==> config.mk <==
export PLATFORM = asap7
export DESIGN_NAME = mem_arbiter
export DESIGN_NICKNAME = d
export VERILOG_FILES = /design/src/rtl/mem_arb_pkg.sv /design/src/rtl/mem_arbiter_arb_select.sv /design/src/rtl/mem_arbiter.sv
export SDC_FILE = /design/constraint.sdc
export NUM_CORES = 1
export LEC_CHECK = 0
export BUFFER_PORTS_ARGS = -buffer_cell BUFx2_ASAP7_75t_R
export CORE_MARGIN = 1
export CORE_UTILIZATION = 45
export CORNER = TC
export DETAILED_ROUTE_END_ITERATION = 7
export PLACE_DENSITY = 0.78
export SLEW_MARGIN = 20
export SYNTH_ARGS = -nofsm -noshare
export SYNTH_HDL_FRONTEND = slang
export SYNTH_HIERARCHICAL = 1
export SYNTH_MINIMUM_KEEP_SIZE = 0
export SYNTH_SLANG_ARGS = --single-unit
==> constraint.sdc <==
# times in ps, capacitances in fF
create_clock -name clk -period 225 [get_ports clk]
set_clock_uncertainty 5 [all_clocks]
set_input_delay 67.5 -clock clk [delete_from_list [all_inputs] [get_ports clk]]
set_output_delay 67.5 -clock clk [all_outputs]
set_load 2 [all_outputs]
==> src/rtl/mem_arb_pkg.sv <==
// Shared types for the two-port data memory arbiter: memory status codes,
// arbiter FSM states and port identifiers.
package mem_arb_pkg;

  typedef enum logic [1:0] {
    MEM_IDLE = 2'b00,
    MEM_BUSY = 2'b01,
    MEM_DONE = 2'b10
  } mem_status_e;

  typedef enum logic [1:0] {
    IDLE,
    ISSUE,
    BUSY,
    RESP
  } arb_state_e;

  typedef enum logic {
    PORT_D = 1'b0,
    PORT_I = 1'b1
  } port_e;

  function automatic port_e other_port(input port_e p);
    return (p == PORT_D) ? PORT_I : PORT_D;
  endfunction

endpackage

==> src/rtl/mem_arbiter_arb_select.sv <==
// Combinational two-way picker: fixed D-over-I priority, or alternation
// against the previous grant when both ports contend.
module arb_select
  import mem_arb_pkg::*;
#(
  parameter int unsigned ROUND_ROBIN = 0
) (
  input  logic  d_req,
  input  logic  i_req,
  input  port_e last_grant,
  output logic  gnt_valid,
  output port_e gnt_port
);

  always_comb begin
    gnt_valid = d_req | i_req;
    gnt_port  = PORT_I;
    if (d_req && i_req) begin
      gnt_port = (ROUND_ROBIN != 0) ? other_port(last_grant) : PORT_D;
    end else if (d_req) begin
      gnt_port = PORT_D;
    end
  end

endmodule

==> src/rtl/mem_arbiter.sv <==
// Shares the single-ported multi-cycle data memory between instruction fetch
// (port I) and the memory stage (port D), one transaction at a time.
module mem_arbiter
  import mem_arb_pkg::*;
#(
  parameter int unsigned ROUND_ROBIN = 0
) (
  input  logic        clk,
  input  logic        reset,
  input  logic        d_req,
  input  logic        d_we,
  input  logic [31:0] d_addr,
  input  logic [31:0] d_wdata,
  output logic        d_done,
  output logic [31:0] d_rdata,
  input  logic        i_req,
  input  logic        i_we,
  input  logic [31:0] i_addr,
  input  logic [31:0] i_wdata,
  output logic        i_done,
  output logic [31:0] i_rdata,
  output logic        mem_valid,
  output logic [31:0] mem_addr,
  output logic        mem_we,
  output logic [31:0] mem_wdata,
  input  logic [31:0] mem_rdata,
  input  logic [1:0]  mem_status
);

  arb_state_e  state_q, state_d;
  port_e       grant_q, grant_d;
  logic        grant_vld_q, grant_vld_d;
  port_e       last_grant_q, last_grant_d;
  logic [31:0] addr_q, addr_d;
  logic        we_q, we_d;
  logic [31:0] wdata_q, wdata_d;
  logic        d_done_q, d_done_d;
  logic        i_done_q, i_done_d;
  logic [31:0] d_rdata_q, d_rdata_d;
  logic [31:0] i_rdata_q, i_rdata_d;

  logic        sel_valid;
  port_e       sel_port;
  mem_status_e status;

  assign status = mem_status_e'(mem_status);

  arb_select #(
    .ROUND_ROBIN(ROUND_ROBIN)
  ) u_select (
    .d_req     (d_req),
    .i_req     (i_req),
    .last_grant(last_grant_q),
    .gnt_valid (sel_valid),
    .gnt_port  (sel_port)
  );

  always_comb begin
    state_d      = state_q;
    grant_d      = grant_q;
    grant_vld_d  = grant_vld_q;
    last_grant_d = last_grant_q;
    addr_d       = addr_q;
    we_d         = we_q;
    wdata_d      = wdata_q;
    d_done_d     = 1'b0;
    i_done_d     = 1'b0;
    d_rdata_d    = d_rdata_q;
    i_rdata_d    = i_rdata_q;

    case (state_q)
      IDLE: begin
        if (sel_valid) begin
          state_d      = ISSUE;
          grant_d      = sel_port;
          grant_vld_d  = 1'b1;
          last_grant_d = sel_port;
          if (sel_port == PORT_D) begin
            addr_d  = d_addr;
            we_d    = d_we;
            wdata_d = d_wdata;
          end else begin
            addr_d  = i_addr;
            we_d    = i_we;
            wdata_d = i_wdata;
          end
        end
      end
      // Enter BUSY only at the start of a fresh memory cycle.
      ISSUE: begin
        if (status == MEM_IDLE) state_d = BUSY;
      end
      // Done and rdata are loaded here so they appear registered in RESP.
      BUSY: begin
        if (status == MEM_DONE) begin
          state_d = RESP;
          if (grant_vld_q && grant_q == PORT_D) begin
            d_done_d = 1'b1;
            if (!we_q) d_rdata_d = mem_rdata;
          end else if (grant_vld_q) begin
            i_done_d = 1'b1;
            if (!we_q) i_rdata_d = mem_rdata;
          end
        end
      end
      RESP: begin
        state_d     = IDLE;
        grant_vld_d = 1'b0;
      end
      default: state_d = IDLE;
    endcase
  end

  always_ff @(posedge clk) begin
    if (reset) begin
      state_q      <= IDLE;
      grant_q      <= PORT_I;
      grant_vld_q  <= 1'b0;
      last_grant_q <= PORT_I;
      addr_q       <= '0;
      we_q         <= 1'b0;
      wdata_q      <= '0;
      d_done_q     <= 1'b0;
      i_done_q     <= 1'b0;
      d_rdata_q    <= '0;
      i_rdata_q    <= '0;
    end else begin
      state_q      <= state_d;
      grant_q      <= grant_d;
      grant_vld_q  <= grant_vld_d;
      last_grant_q <= last_grant_d;
      addr_q       <= addr_d;
      we_q         <= we_d;
      wdata_q      <= wdata_d;
      d_done_q     <= d_done_d;
      i_done_q     <= i_done_d;
      d_rdata_q    <= d_rdata_d;
      i_rdata_q    <= i_rdata_d;
    end
  end

  // The memory writes whenever write-enable is high, so it is confined to BUSY.
  assign mem_valid = (state_q == ISSUE) || (state_q == BUSY);
  assign mem_we    = we_q && (state_q == BUSY);
  assign mem_addr  = addr_q;
  assign mem_wdata = wdata_q;
  assign d_done    = d_done_q;
  assign i_done    = i_done_q;
  assign d_rdata   = d_rdata_q;
  assign i_rdata   = i_rdata_q;

endmodule
After elaboration in Yosys (flattened, before gate mapping)

Cells that the tools add are included.

Register bits: 135
Output and inout port bits: 132
Word-level logic and storage cells: 50

Bitwise logic cells: 6
Reductions and logical operators: 14
Eq/ne operators: 7
Multiplexer cells: 13

Operator list:

| kind                                          | count |
|---|---|
| two-way mux 32 bit                            | 2 |
| one-hot mux 2 bit (4 select lines)            | 1 |
| == test 2 bit, second input constant          | 3 |
| two-way mux 1 bit                             | 6 |
| two-way mux 2 bit                             | 3 |
| inequality test 2 bit, second input constant  | 3 |
| NOT 1 bit                                     | 5 |
| AND reduction 5 bit                           | 1 |
| logical NOT 2 bit                             | 2 |
| AND reduction 2 bit                           | 2 |
| AND reduction 4 bit                           | 1 |
| OR reduction 4 bit                            | 1 |
| logical AND 1 bit                             | 3 |
| AND reduction 3 bit                           | 1 |
| OR reduction 3 bit                            | 1 |
| == test 2 x 1 -> 1 bit, second input constant | 1 |
| one-hot mux 1 bit (2 select lines)            | 1 |
| nonzero test 2 bit                            | 1 |
| logical OR 1 bit                              | 1 |
| OR 1 bit                                      | 1 |

Depth between registers and ports, before layout

Gate-level depths: netlist of run 1.

Depth in word-level cells: 4
Gate-level depth with buffers: 7
Mapped depth without buffers: 5

Modules after synthesis

The synthesis of run 1 kept the hierarchy.

By module, submodules not included:

| module      | area an instance (um^2) | cells each | instances | seq. area each (um^2) |
|---|---|---|---|---|
| mem_arbiter | 93.647                  | 747        | 1         | 39.366 |
| arb_select  | 0.219                   | 2          | 1         | 0.000 |

Least setup slack after synthesis of run 1

No wires, ideal clock.

Path type: input to register
From: input port i_req
To: register addr_q[28], in the netlist mem_addr[28]
Stages: 6
Data arrival time: 223.9 ps
Path buffers: 2
Required time: 199.6 ps
Setup slack: -24.3 ps
Path through: OR2x6 AND3x1 BUFx2 BUFx2 OA211x2 AOI211x1

Cells in the longest elaborated chain, start to end: 3
Elaborated cells on any way between the ends: 5

Ends and longest elaborated chain:

| item                 | RTL line                     | source |
|---|---|---|
| from (decl)          | mem_arbiter.sv:16            | `input logic i_req,` |
| logical AND 1 bit    | mem_arbiter_arb_select.sv:18 | `if (d_req && i_req) begin` |
| two-way mux 1 bit    | mem_arbiter_arb_select.sv:18 |  |
| two-way mux 32 bit   | mem_arbiter.sv:78            | `if (sel_port == PORT_D) begin` |
| to (signal assigned) | mem_arbiter.sv:132           | `addr_q <= addr_d;` |
| to (decl)            | mem_arbiter.sv:34            | `logic [31:0] addr_q, addr_d;` |

Several ways; a longest one is shown, not always the timed one.
A chain may end at the register's enable or synchronous reset.

Final worst setup path of run 1

From: register state_q[1]
To: output port mem_valid

Cells in the longest elaborated chain, start to end: 2
Elaborated cells on any way between the ends: 3

Ends and longest elaborated chain:

| item                                                    | RTL line           | source |
|---|---|---|
| from (decl)                                             | mem_arbiter.sv:30  | `arb_state_e state_q, state_d;` |
| from (signal assigned)                                  | mem_arbiter.sv:128 | `state_q <= state_d;` |
| == test 2 x 1 -> 1 bit or == test 2 bit (tied branches) | mem_arbiter.sv:143 | `assign mem_valid = (state_q == ISSUE) \|\| (state_q == BUSY);` |
| logical OR 1 bit *                                      | mem_arbiter.sv:143 |  |
| to (decl)                                               | mem_arbiter.sv:22  | `output logic mem_valid,` |

Every way passes the cells marked *; elsewhere a longest branch is shown, timed or not.

==> results of run 1 <==
placed cells by master, fill, tap and decap left out, drive strengths merged:
cell / count
OR2: 3
XOR2: 1
OA211: 130
DFFHQN: 135
OR3: 2
NAND2: 69
INV: 210
AND4: 2
AND3: 3
BUF: 506
AO21: 65
AOI21: 1
OA21: 2
AOI211: 65
NOR2: 1
OR4: 1
AND2: 1
CKINVDC: 2
OR5: 1
worst min-delay path, delay by kind of cell:
family                 cells  cell delay, ps
AOI/OAI and AO/OA          1               9
and+or+nand+nor            1              18
buffers and inverters      1              16
logic make-up after synthesis:
family                 after synthesis  synth area share
AND/OR/NAND/NOR                     83            0.0806
XOR/XNOR                             1           0.00171
flip-flops                         135             0.419
AO/OA/AOI/OAI                      263             0.347
buffers and inverters              267             0.152
cell type report:
| type | instances | area [µm²] | share of cell area |
|---|---|---|---|
| Timing Repair Buffer | 482 | 43.7 | 0.308 |
| Multi-Input combinational cell | 347 | 40.4 | 0.284 |
| Sequential cell | 135 | 39.4 | 0.277 |
| Inverter | 204 | 9.04 | 0.0636 |
| Clock buffer | 24 | 5.37 | 0.0378 |
| Tap cell | 106 | 3.09 | 0.0217 |
| Clock inverter | 8 | 1.20 | 0.00841 |
worst paths after layout:
check | startpoint | slack [ps] | depth (start not counted) | to
worst min-delay path | mem_status[0] | 9 | 3 | state_q[1]
worst max register to register | state_q[1] | -21 | 6 | d_rdata[27]
worst min register to register | mem_wdata[23] | 53 | 1 | mem_wdata[23]
worst max-delay path | state_q[1] | -72 | 3 | mem_valid
state kept, by name (all words and copies together) (netlist names), 2 cells and up:
signal     cells
d_rdata       32
mem_addr      32
state_q        2
mem_wdata     32
i_rdata       32
stage by stage:
stage | total power [mW] | instance area (µm²)
after CTS | 2.07 | 138
after detailed placement | 1.18 | 119
after floorplan | 1.05 | 94.6
final | 2.11 | 142
after global placement | 1.18 | 119
after global routing | 2.16 | 142
layer usage:
layer,track usage,up-vias
M6,0,0
M5,0.0386,0
M1,-,3339
M7,0,-
M4,0.0721,152
M3,0.209,673
M2,0.231,4349
report_power, final:
part	internal (mW)	total [mW]	switching (mW)	leakage, nW
Combinational	0.256	0.463	0.207	115
Sequential	0.775	0.800	0.0257	30.1
Clock	0.523	0.845	0.322	9.12
what timing repair did:
action,4_1_cts,5_1_grt
hold endpoints to repair,0,0
hold buffers,0,0
cloned,8,3
setup buffers,96,38
endpoints found under the setup margin,197,262
pin swaps,27,15
gates resized for setup,163,24
==> flow_summary_export.csv, run 1 <==
group,metric,value,unit
run_status,status,"finished with violations",
run_status,violations,"setup timing",
layout,drive_gt1_frac,0.553,
synthesis,synth_cell_types,25,
drt,via_per_inst,6.52,
layout,area_growth,51.4,%
sta,fin_ws,-71.5,ps
drt,wl_per_cell,2.02,µm
sta,period_needed,297,ps
synthesis,synth_ff_type,"DFFHQNx1",
drt,drt-total-wl,2640,µm
drt,m4_length,412,µm
drt,wl_m2,856,µm
synthesis,yosysSeqAreaShare,0.419,
worst_setup_path,startpoint_type,"flip-flop",
die,core_area,206,µm²
die,start_util,0.457,
worst_setup_path,critPathCaptureType,"output port",
worst_setup_path,cp.arrival,224,ps
drt,wl_m3,1230,µm
clock_tree,tritoncts,"built",
synthesis,syn_area,93.9,µm²
power,ir_drop,5440,µV
clock_tree,htreeDepth,4,
sta,fmax,3370,MHz
sta,tns,-3698,ps
worst_setup_path,worst_path_max_delay_cell,"DFFHQNx1",
clock_tree,clockBufferDepth,2,
worst_setup_path,path_cells,"BUFx3 -> XOR2x2 -> BUFx6f",
worst_setup_path,critPathBufInv,2,
drt,vias,8513,
die,die_area,270,µm²
global_routing,grt_max_degree,68,
synthesis,synth_top_area_share,0.419,
die,io_pins,300,
placement,dp_cells,1129,
die,die_w,16.4,µm
synthesis,synth_seq_cells,135,
worst_setup_path,critPathKind,"flip-flop to output port",
layout,layout.nets,1355,
die,die_y,16.4,µm
sta,slew_headroom,0.711,
worst_setup_path,crit_required,153,ps
drt,antenna_left,0,
placement,place.gp.congestion,0.566,
worst_setup_path,slowest_delay,60,ps
sta,report.final.slew_viol_count,0,
synthesis,yosys.area.top_type,"DFFHQNx1",
synthesis,yosys-top-cells-count,"203 x INVx1, 135 x DFFHQNx1, 130 x OA211x2",
run,max-cap-violations,0,
synthesis,yosys_warnings,33,
worst_hold_path,min_path_type,"input port to flip-flop",
power,power.leakage,154,nW
global_routing,grt_remaining_overflow,0,
power,power_density,14800,mW/mm²
synthesis,synth_cells,749,
die,rows,53,
sta,worst_pin_slew,92.6,ps
layout,antenna_cells,0,
sta,fin_crit_sh,1.32,
clock_tree,cts_sinks,135,
placement,dp_slack,-46.0,ps
global_routing,first_global_vias,7953,
worst_setup_path,path_delay_family,"flip-flops",
worst_setup_path,cp_max_fo,4,
sta,whs,9.35,ps
clock_tree,clk_pin_slew,16,ps
drt,routed.top_layer,"M5",
drt,drtIter0Drc,212,
placement,place_hpwl,1730,µm
global_routing,grt_pass1_wl,3850,µm
layout,fillers,897,
layout,utilization,0.691,
sta,hold_viol,0,
synthesis,postSynthAreaPerCell,0.125,µm²
drt,dr.pass1.iters,4,
global_routing,grt.total_usage,0.111,
clock_tree,insertion_delay,83,ps
placement,io_buffers,299,
sta,setup_viol,225,
synthesis,synth_area_leaders,"DFFHQNx1 42%, OA211x2 16%, AOI211x1 12%, INVx1 9.5%, NAND2x1 6.2%",
drt,post-route-drc-count,0,
clock_tree,cts_root_buffer,"BUFx4",
synthesis,synth.most_common_cell,"INVx1",
layout,layoutNonFillerInstCount,1306,
sta,rsz0062_at_grt,"true",
synthesis,synthArstFlopShare,0,
clock_tree,cts_made_buffers,17,
synthesis,syn-num-nets,917,
Note: power is estimated with default switching activity, not from simulation.
==> run 2: changes to the inputs <==
==> constraint.sdc (replaced) <==
# times in ps, capacitances in fF
create_clock -name clk -period 225 [get_ports clk]
set_clock_uncertainty 5 [all_clocks]
set_input_delay 33.75 -clock clk [delete_from_list [all_inputs] [get_ports clk]]
set_output_delay 33.75 -clock clk [all_outputs]
set_load 2 [all_outputs]
==> flow_summary_export.csv, run 2 (same netlist as run 1, synthesis figures left out) <==
group,metric,value,unit
layout,layout.nets,1458,
sta,rsz0062_at_grt,"true",
drt,antenna_left,0,
layout,area_growth,56.3,%
clock_tree,tritoncts,"built",
global_routing,grt_remaining_overflow,0,
drt,via_per_inst,6.60,
sta,period_needed,271,ps
layout,fillers,834,
sta,slew_headroom,0.625,
layout,layoutNonFillerInstCount,1407,
clock_tree,htreeDepth,4,
placement,place_hpwl,1730,µm
placement,io_buffers,299,
layout,finalInstanceArea,147,µm²
layout,layout_common_cells,"499 x BUFx2, 200 x INVx1, 135 x DFFHQNx1, 130 x OA211x2, 66 x NAND2x1",
sta,worst_pin_slew,120,ps
die,die_w,16.4,µm
worst_setup_path,critPathKind,"flip-flop to flip-flop",
run,max-cap-violations,0,
clock_tree,clk_pin_slew,18,ps
global_routing,grt_pass1_wl,4330,µm
power,power.leakage,144,nW
drt,vias,9283,
placement,dp_cells,1132,
sta,fin_ws,-46.1,ps
die,die_y,16.4,µm
die,io_pins,300,
drt,wl_per_cell,2.12,µm
sta,fin_crit_sh,1.20,
die,rows,53,
sta,fmax,3690,MHz
die,start_util,0.457,
drt,drt-total-wl,2990,µm
placement,place.gp.congestion,0.576,
run_status,violations,"setup timing",
clock_tree,cts_root_buffer,"BUFx4",
worst_setup_path,cp_max_fo,5,
drt,drtIter0Drc,181,
run_status,status,"finished with violations",
sta,setup_viol,133,
global_routing,grt.total_usage,0.126,
die,core_area,206,µm²
clock_tree,insertion_delay,82,ps
clock_tree,cts_made_buffers,17,
clock_tree,clockBufferDepth,2,
layout,final_common_cell,"BUFx2",
worst_setup_path,critPathCaptureType,"flip-flop",
worst_setup_path,cp.arrival,328,ps
worst_hold_path,min_path_type,"input port to flip-flop",
global_routing,grt_max_degree,41,
worst_setup_path,crit_required,282,ps
placement,placed_area,118,µm²
layout,drive_gt1_frac,0.586,
sta,report.final.slew_viol_count,0,
power,ir_drop,5820,µV
clock_tree,cts_sinks,135,
die,die_area,270,µm²
drt,dr.pass1.iters,4,
sta,hold_viol,0,
power,power_density,13900,mW/mm²
layout,antenna_cells,0,
worst_setup_path,startpoint_type,"flip-flop",
drt,post-route-drc-count,0,
placement,dp_slack,-13.8,ps
global_routing,first_global_vias,8894,
## run 2: through the flow
step / hold slack (ps) / TNS, ps / utilization / power [mW]
2_1_floorplan: 41.8 / -787 / - / 1.04
3_3_place_gp: 53.1 / -331 / 0.576 / 1.18
3_5_place_dp: 52.8 / -460 / 0.576 / 1.19
4_1_cts: 0.750 / -2214 / 0.697 / 2.01
5_1_grt: -0.0889 / -4416 / 0.714 / 2.09
6_report: 3.46 / -3700 / 0.714 / 2.04
## run 2: critical path, cell delays in order (launching register included)
cell and delay (ps):
DFFHQNx1 56, BUFx3 23, INVx3 7, BUFx6f 17, BUFx3 18, OR3x1 39, BUFx3 26, BUFx6f 22
BUFx12f 21, AOI211x1 15
## run 2: final cells by class
class                   instances  area (µm²)  area share
clock buffers                  22        4.64      0.0316
multi-input cells             350        40.9       0.279
inverters                     204        9.01      0.0614
clock inverters                 8       0.904     0.00616
repair buffers                582        48.8       0.333
flip-flops and latches        135        39.4       0.268
well taps                     106        3.09      0.0211
## run 2: path summary, 6_finish.rpt
path	startpoint	endpoint	slack [ps]	cells past startpoint
setup / recovery	state_q[1]	mem_addr[28]	-46	9
hold / removal	i_wdata[1]	mem_wdata[1]	3	5
setup reg to reg	state_q[1]	mem_addr[28]	-46	9
hold reg to reg	mem_wdata[12]	mem_wdata[12]	53	1
## run 2: power by group
| group | internal (mW) | leakage (nW) | switching [mW] |
|---|---|---|---|
| logic | 0.268 | 106 | 0.223 |
| registers | 0.775 | 30.1 | 0.0290 |
| clock network | 0.447 | 7.78 | 0.302 |
## run 2: per-layer routing
layer  routed length [µm]  part of all wire  vias to the layer above  track usage
M1                      -                 -                     3546            -
M2                    910              0.30                     4750        0.250
M3                   1480              0.49                      828        0.261
M4                    451              0.15                      159       0.0639
M5                    150             0.050                        0       0.0420
M6                      0                 0                        0            0
M7                      0                 0                        -            0
## run 2: what timing repair did
item | in CTS | in global routing
setup buffers | 10 | 9
endpoints found under the setup margin | 116 | 137
cloned | 16 | 11
pin swaps | 5 | 25
hold buffers | 201 | 2
gates resized for setup | 63 | 40
hold endpoints to repair | 134 | 2
==> run 3: changes to the inputs <==
CORE_UTILIZATION = 30   (was 45)
PLACE_DENSITY = unset   (was 0.78)
clock period = 340 ps   (was 225 ps; I/O delays follow)
==> flow_summary_export.csv, run 3 (same netlist as run 1, synthesis figures left out) <==
group,metric,value,unit
run_status,status,"finished clean",
drt,drt-total-wl,2520,µm
clock_tree,clockBufferDepth,2,
global_routing,grtUsagem2,0.171,
sta,hold_viol,0,
global_routing,use_m4,0.0578,
die,die_y,19.7,µm
layout,utilization,0.409,
die,start_util,0.303,
run,max-cap-violations,0,
worst_hold_path,min_path_type,"input port to flip-flop",
sta,fmax,3400,MHz
sta,whs,3.12,ps
die,rows,65,
drt,vias,7825,
layout,fillers,1532,
worst_setup_path,cp.arrival,238,ps
clock_tree,postCtsSetupBuffers,0,
clock_tree,htreeDepth,4,
sta,worst_pin_slew,248,ps
sta,period_needed,294,ps
placement,io_buffers,299,
placement,placed_area,116,µm²
layout,area_growth,35.2,%
sta,setup_viol,0,
clock_tree,cts_resized,0,
sta,slew_headroom,0.226,
clock_tree,clk_pin_slew,17,ps
die,die_w,19.7,µm
global_routing,grt_remaining_overflow,0,
placement,place.gp.congestion,0.574,
layout,layout_common_cells,"368 x BUFx2, 201 x INVx1, 135 x DFFHQNx1, 130 x OA211x2, 67 x NAND2x1",
power,power.leakage,114,nW
global_routing,grt_use_m3,0.127,
placement,place_hpwl,1770,µm
clock_tree,cts_made_buffers,17,
die,die_area,388,µm²
global_routing,grt_pass1_wl,3790,µm
worst_setup_path,critPathCaptureType,"output port",
clock_tree,cts_sinks,135,
worst_setup_path,critPathKind,"flip-flop to output port",
sta,tns,0,ps
worst_setup_path,startpoint_type,"flip-flop",
sta,fin_crit_sh,0.864,
clock_tree,cts_root_buffer,"BUFx4",
layout,final_common_cell,"BUFx2",
layout,antenna_cells,0,
power,power_density,10300,mW/mm²
worst_setup_path,cp_max_fo,5,
sta,report.final.slew_viol_count,0,
worst_setup_path,crit_required,284,ps
die,core_area,310,µm²
power,ir_drop,3750,µV
layout,layout.nets,1253,
die,io_pins,300,
global_routing,gr-max-usage-layer,"M2",
layout,multi_input_area,40.3,µm²
layout,ff_latch_area,39.4,µm²
sta,rsz0062_at_grt,"false",
clock_tree,insertion_delay,82,ps
clock_tree,hold_buffers,37,
global_routing,first_global_vias,7395,
layout,finalInstanceArea,127,µm²
global_routing,grt.total_usage,0.0768,
drt,post-route-drc-count,0,
drt,wl_per_cell,2.05,µm
layout,drive_gt1_frac,0.506,
drt,via_per_inst,6.37,
drt,antenna_left,0,
global_routing,grt_max_degree,69,
clock_tree,tritoncts,"built",
drt,dr.pass1.iters,4,
drt,drtIter0Drc,202,
## run 3: changes by cell type in the layout (fill, tap and decap cells not counted), moves of 2 or more
| cell | change |
|---|---|
| BUFx12f | -15 |
| BUFx2 | -131 |
| BUFx3 | -17 |
| BUFx4f | -2 |
| BUFx6f | -38 |
| INVx3 | -2 |
| INVx6 | +2 |
| NAND2x2 | -4 |
## run 3: worst max-delay path, cell delays in order, from the launching register on
cell and delay, ps:
DFFHQNx1 71, INVx3 16, NAND2x1 26, NOR2x1 15, BUFx2 25
## run 3: path summary, 6_finish.rpt
check / endpoint / slack [ps] / cells past startpoint / startpoint
max: mem_we / 46 / 4 / state_q[1]
min: mem_wdata[2] / 3 / 4 / i_wdata[2]
max reg2reg: mem_wdata[18] / 50 / 5 / state_q[0]
min reg2reg: mem_addr[8] / 53 / 1 / mem_addr[8]
## run 3: layout make-up
class / instances / area share
Tap cell: 130 / 0.0299
Sequential cell: 135 / 0.310
Inverter: 204 / 0.0709
Clock inverter: 9 / 0.00862
Multi-Input combinational cell: 347 / 0.317
Clock buffer: 23 / 0.0397
Timing Repair Buffer: 380 / 0.223
## run 3: per-layer routing
metal	share of wire	routed length (µm)	up-vias
M1	-	-	3135
M2	0.39	987	4014
M3	0.40	998	536
M4	0.16	399	140
M5	0.053	134	0
M6	0	0	0
M7	0	0	-
## run 3: metrics by stage
stage	setup slack [ps]	power (mW)	cells
after global placement	64.7	0.771	1128
final	46.3	1.31	1228
after detailed placement	66.4	0.771	1128
after CTS	42.6	1.32	1197
after global routing	34.0	1.35	1228
after floorplan	97.2	0.690	749
## run 3: report_power, final
group          switching (mW)  internal [mW]
clock network           0.217          0.326
registers              0.0196          0.512
logic                   0.121          0.116
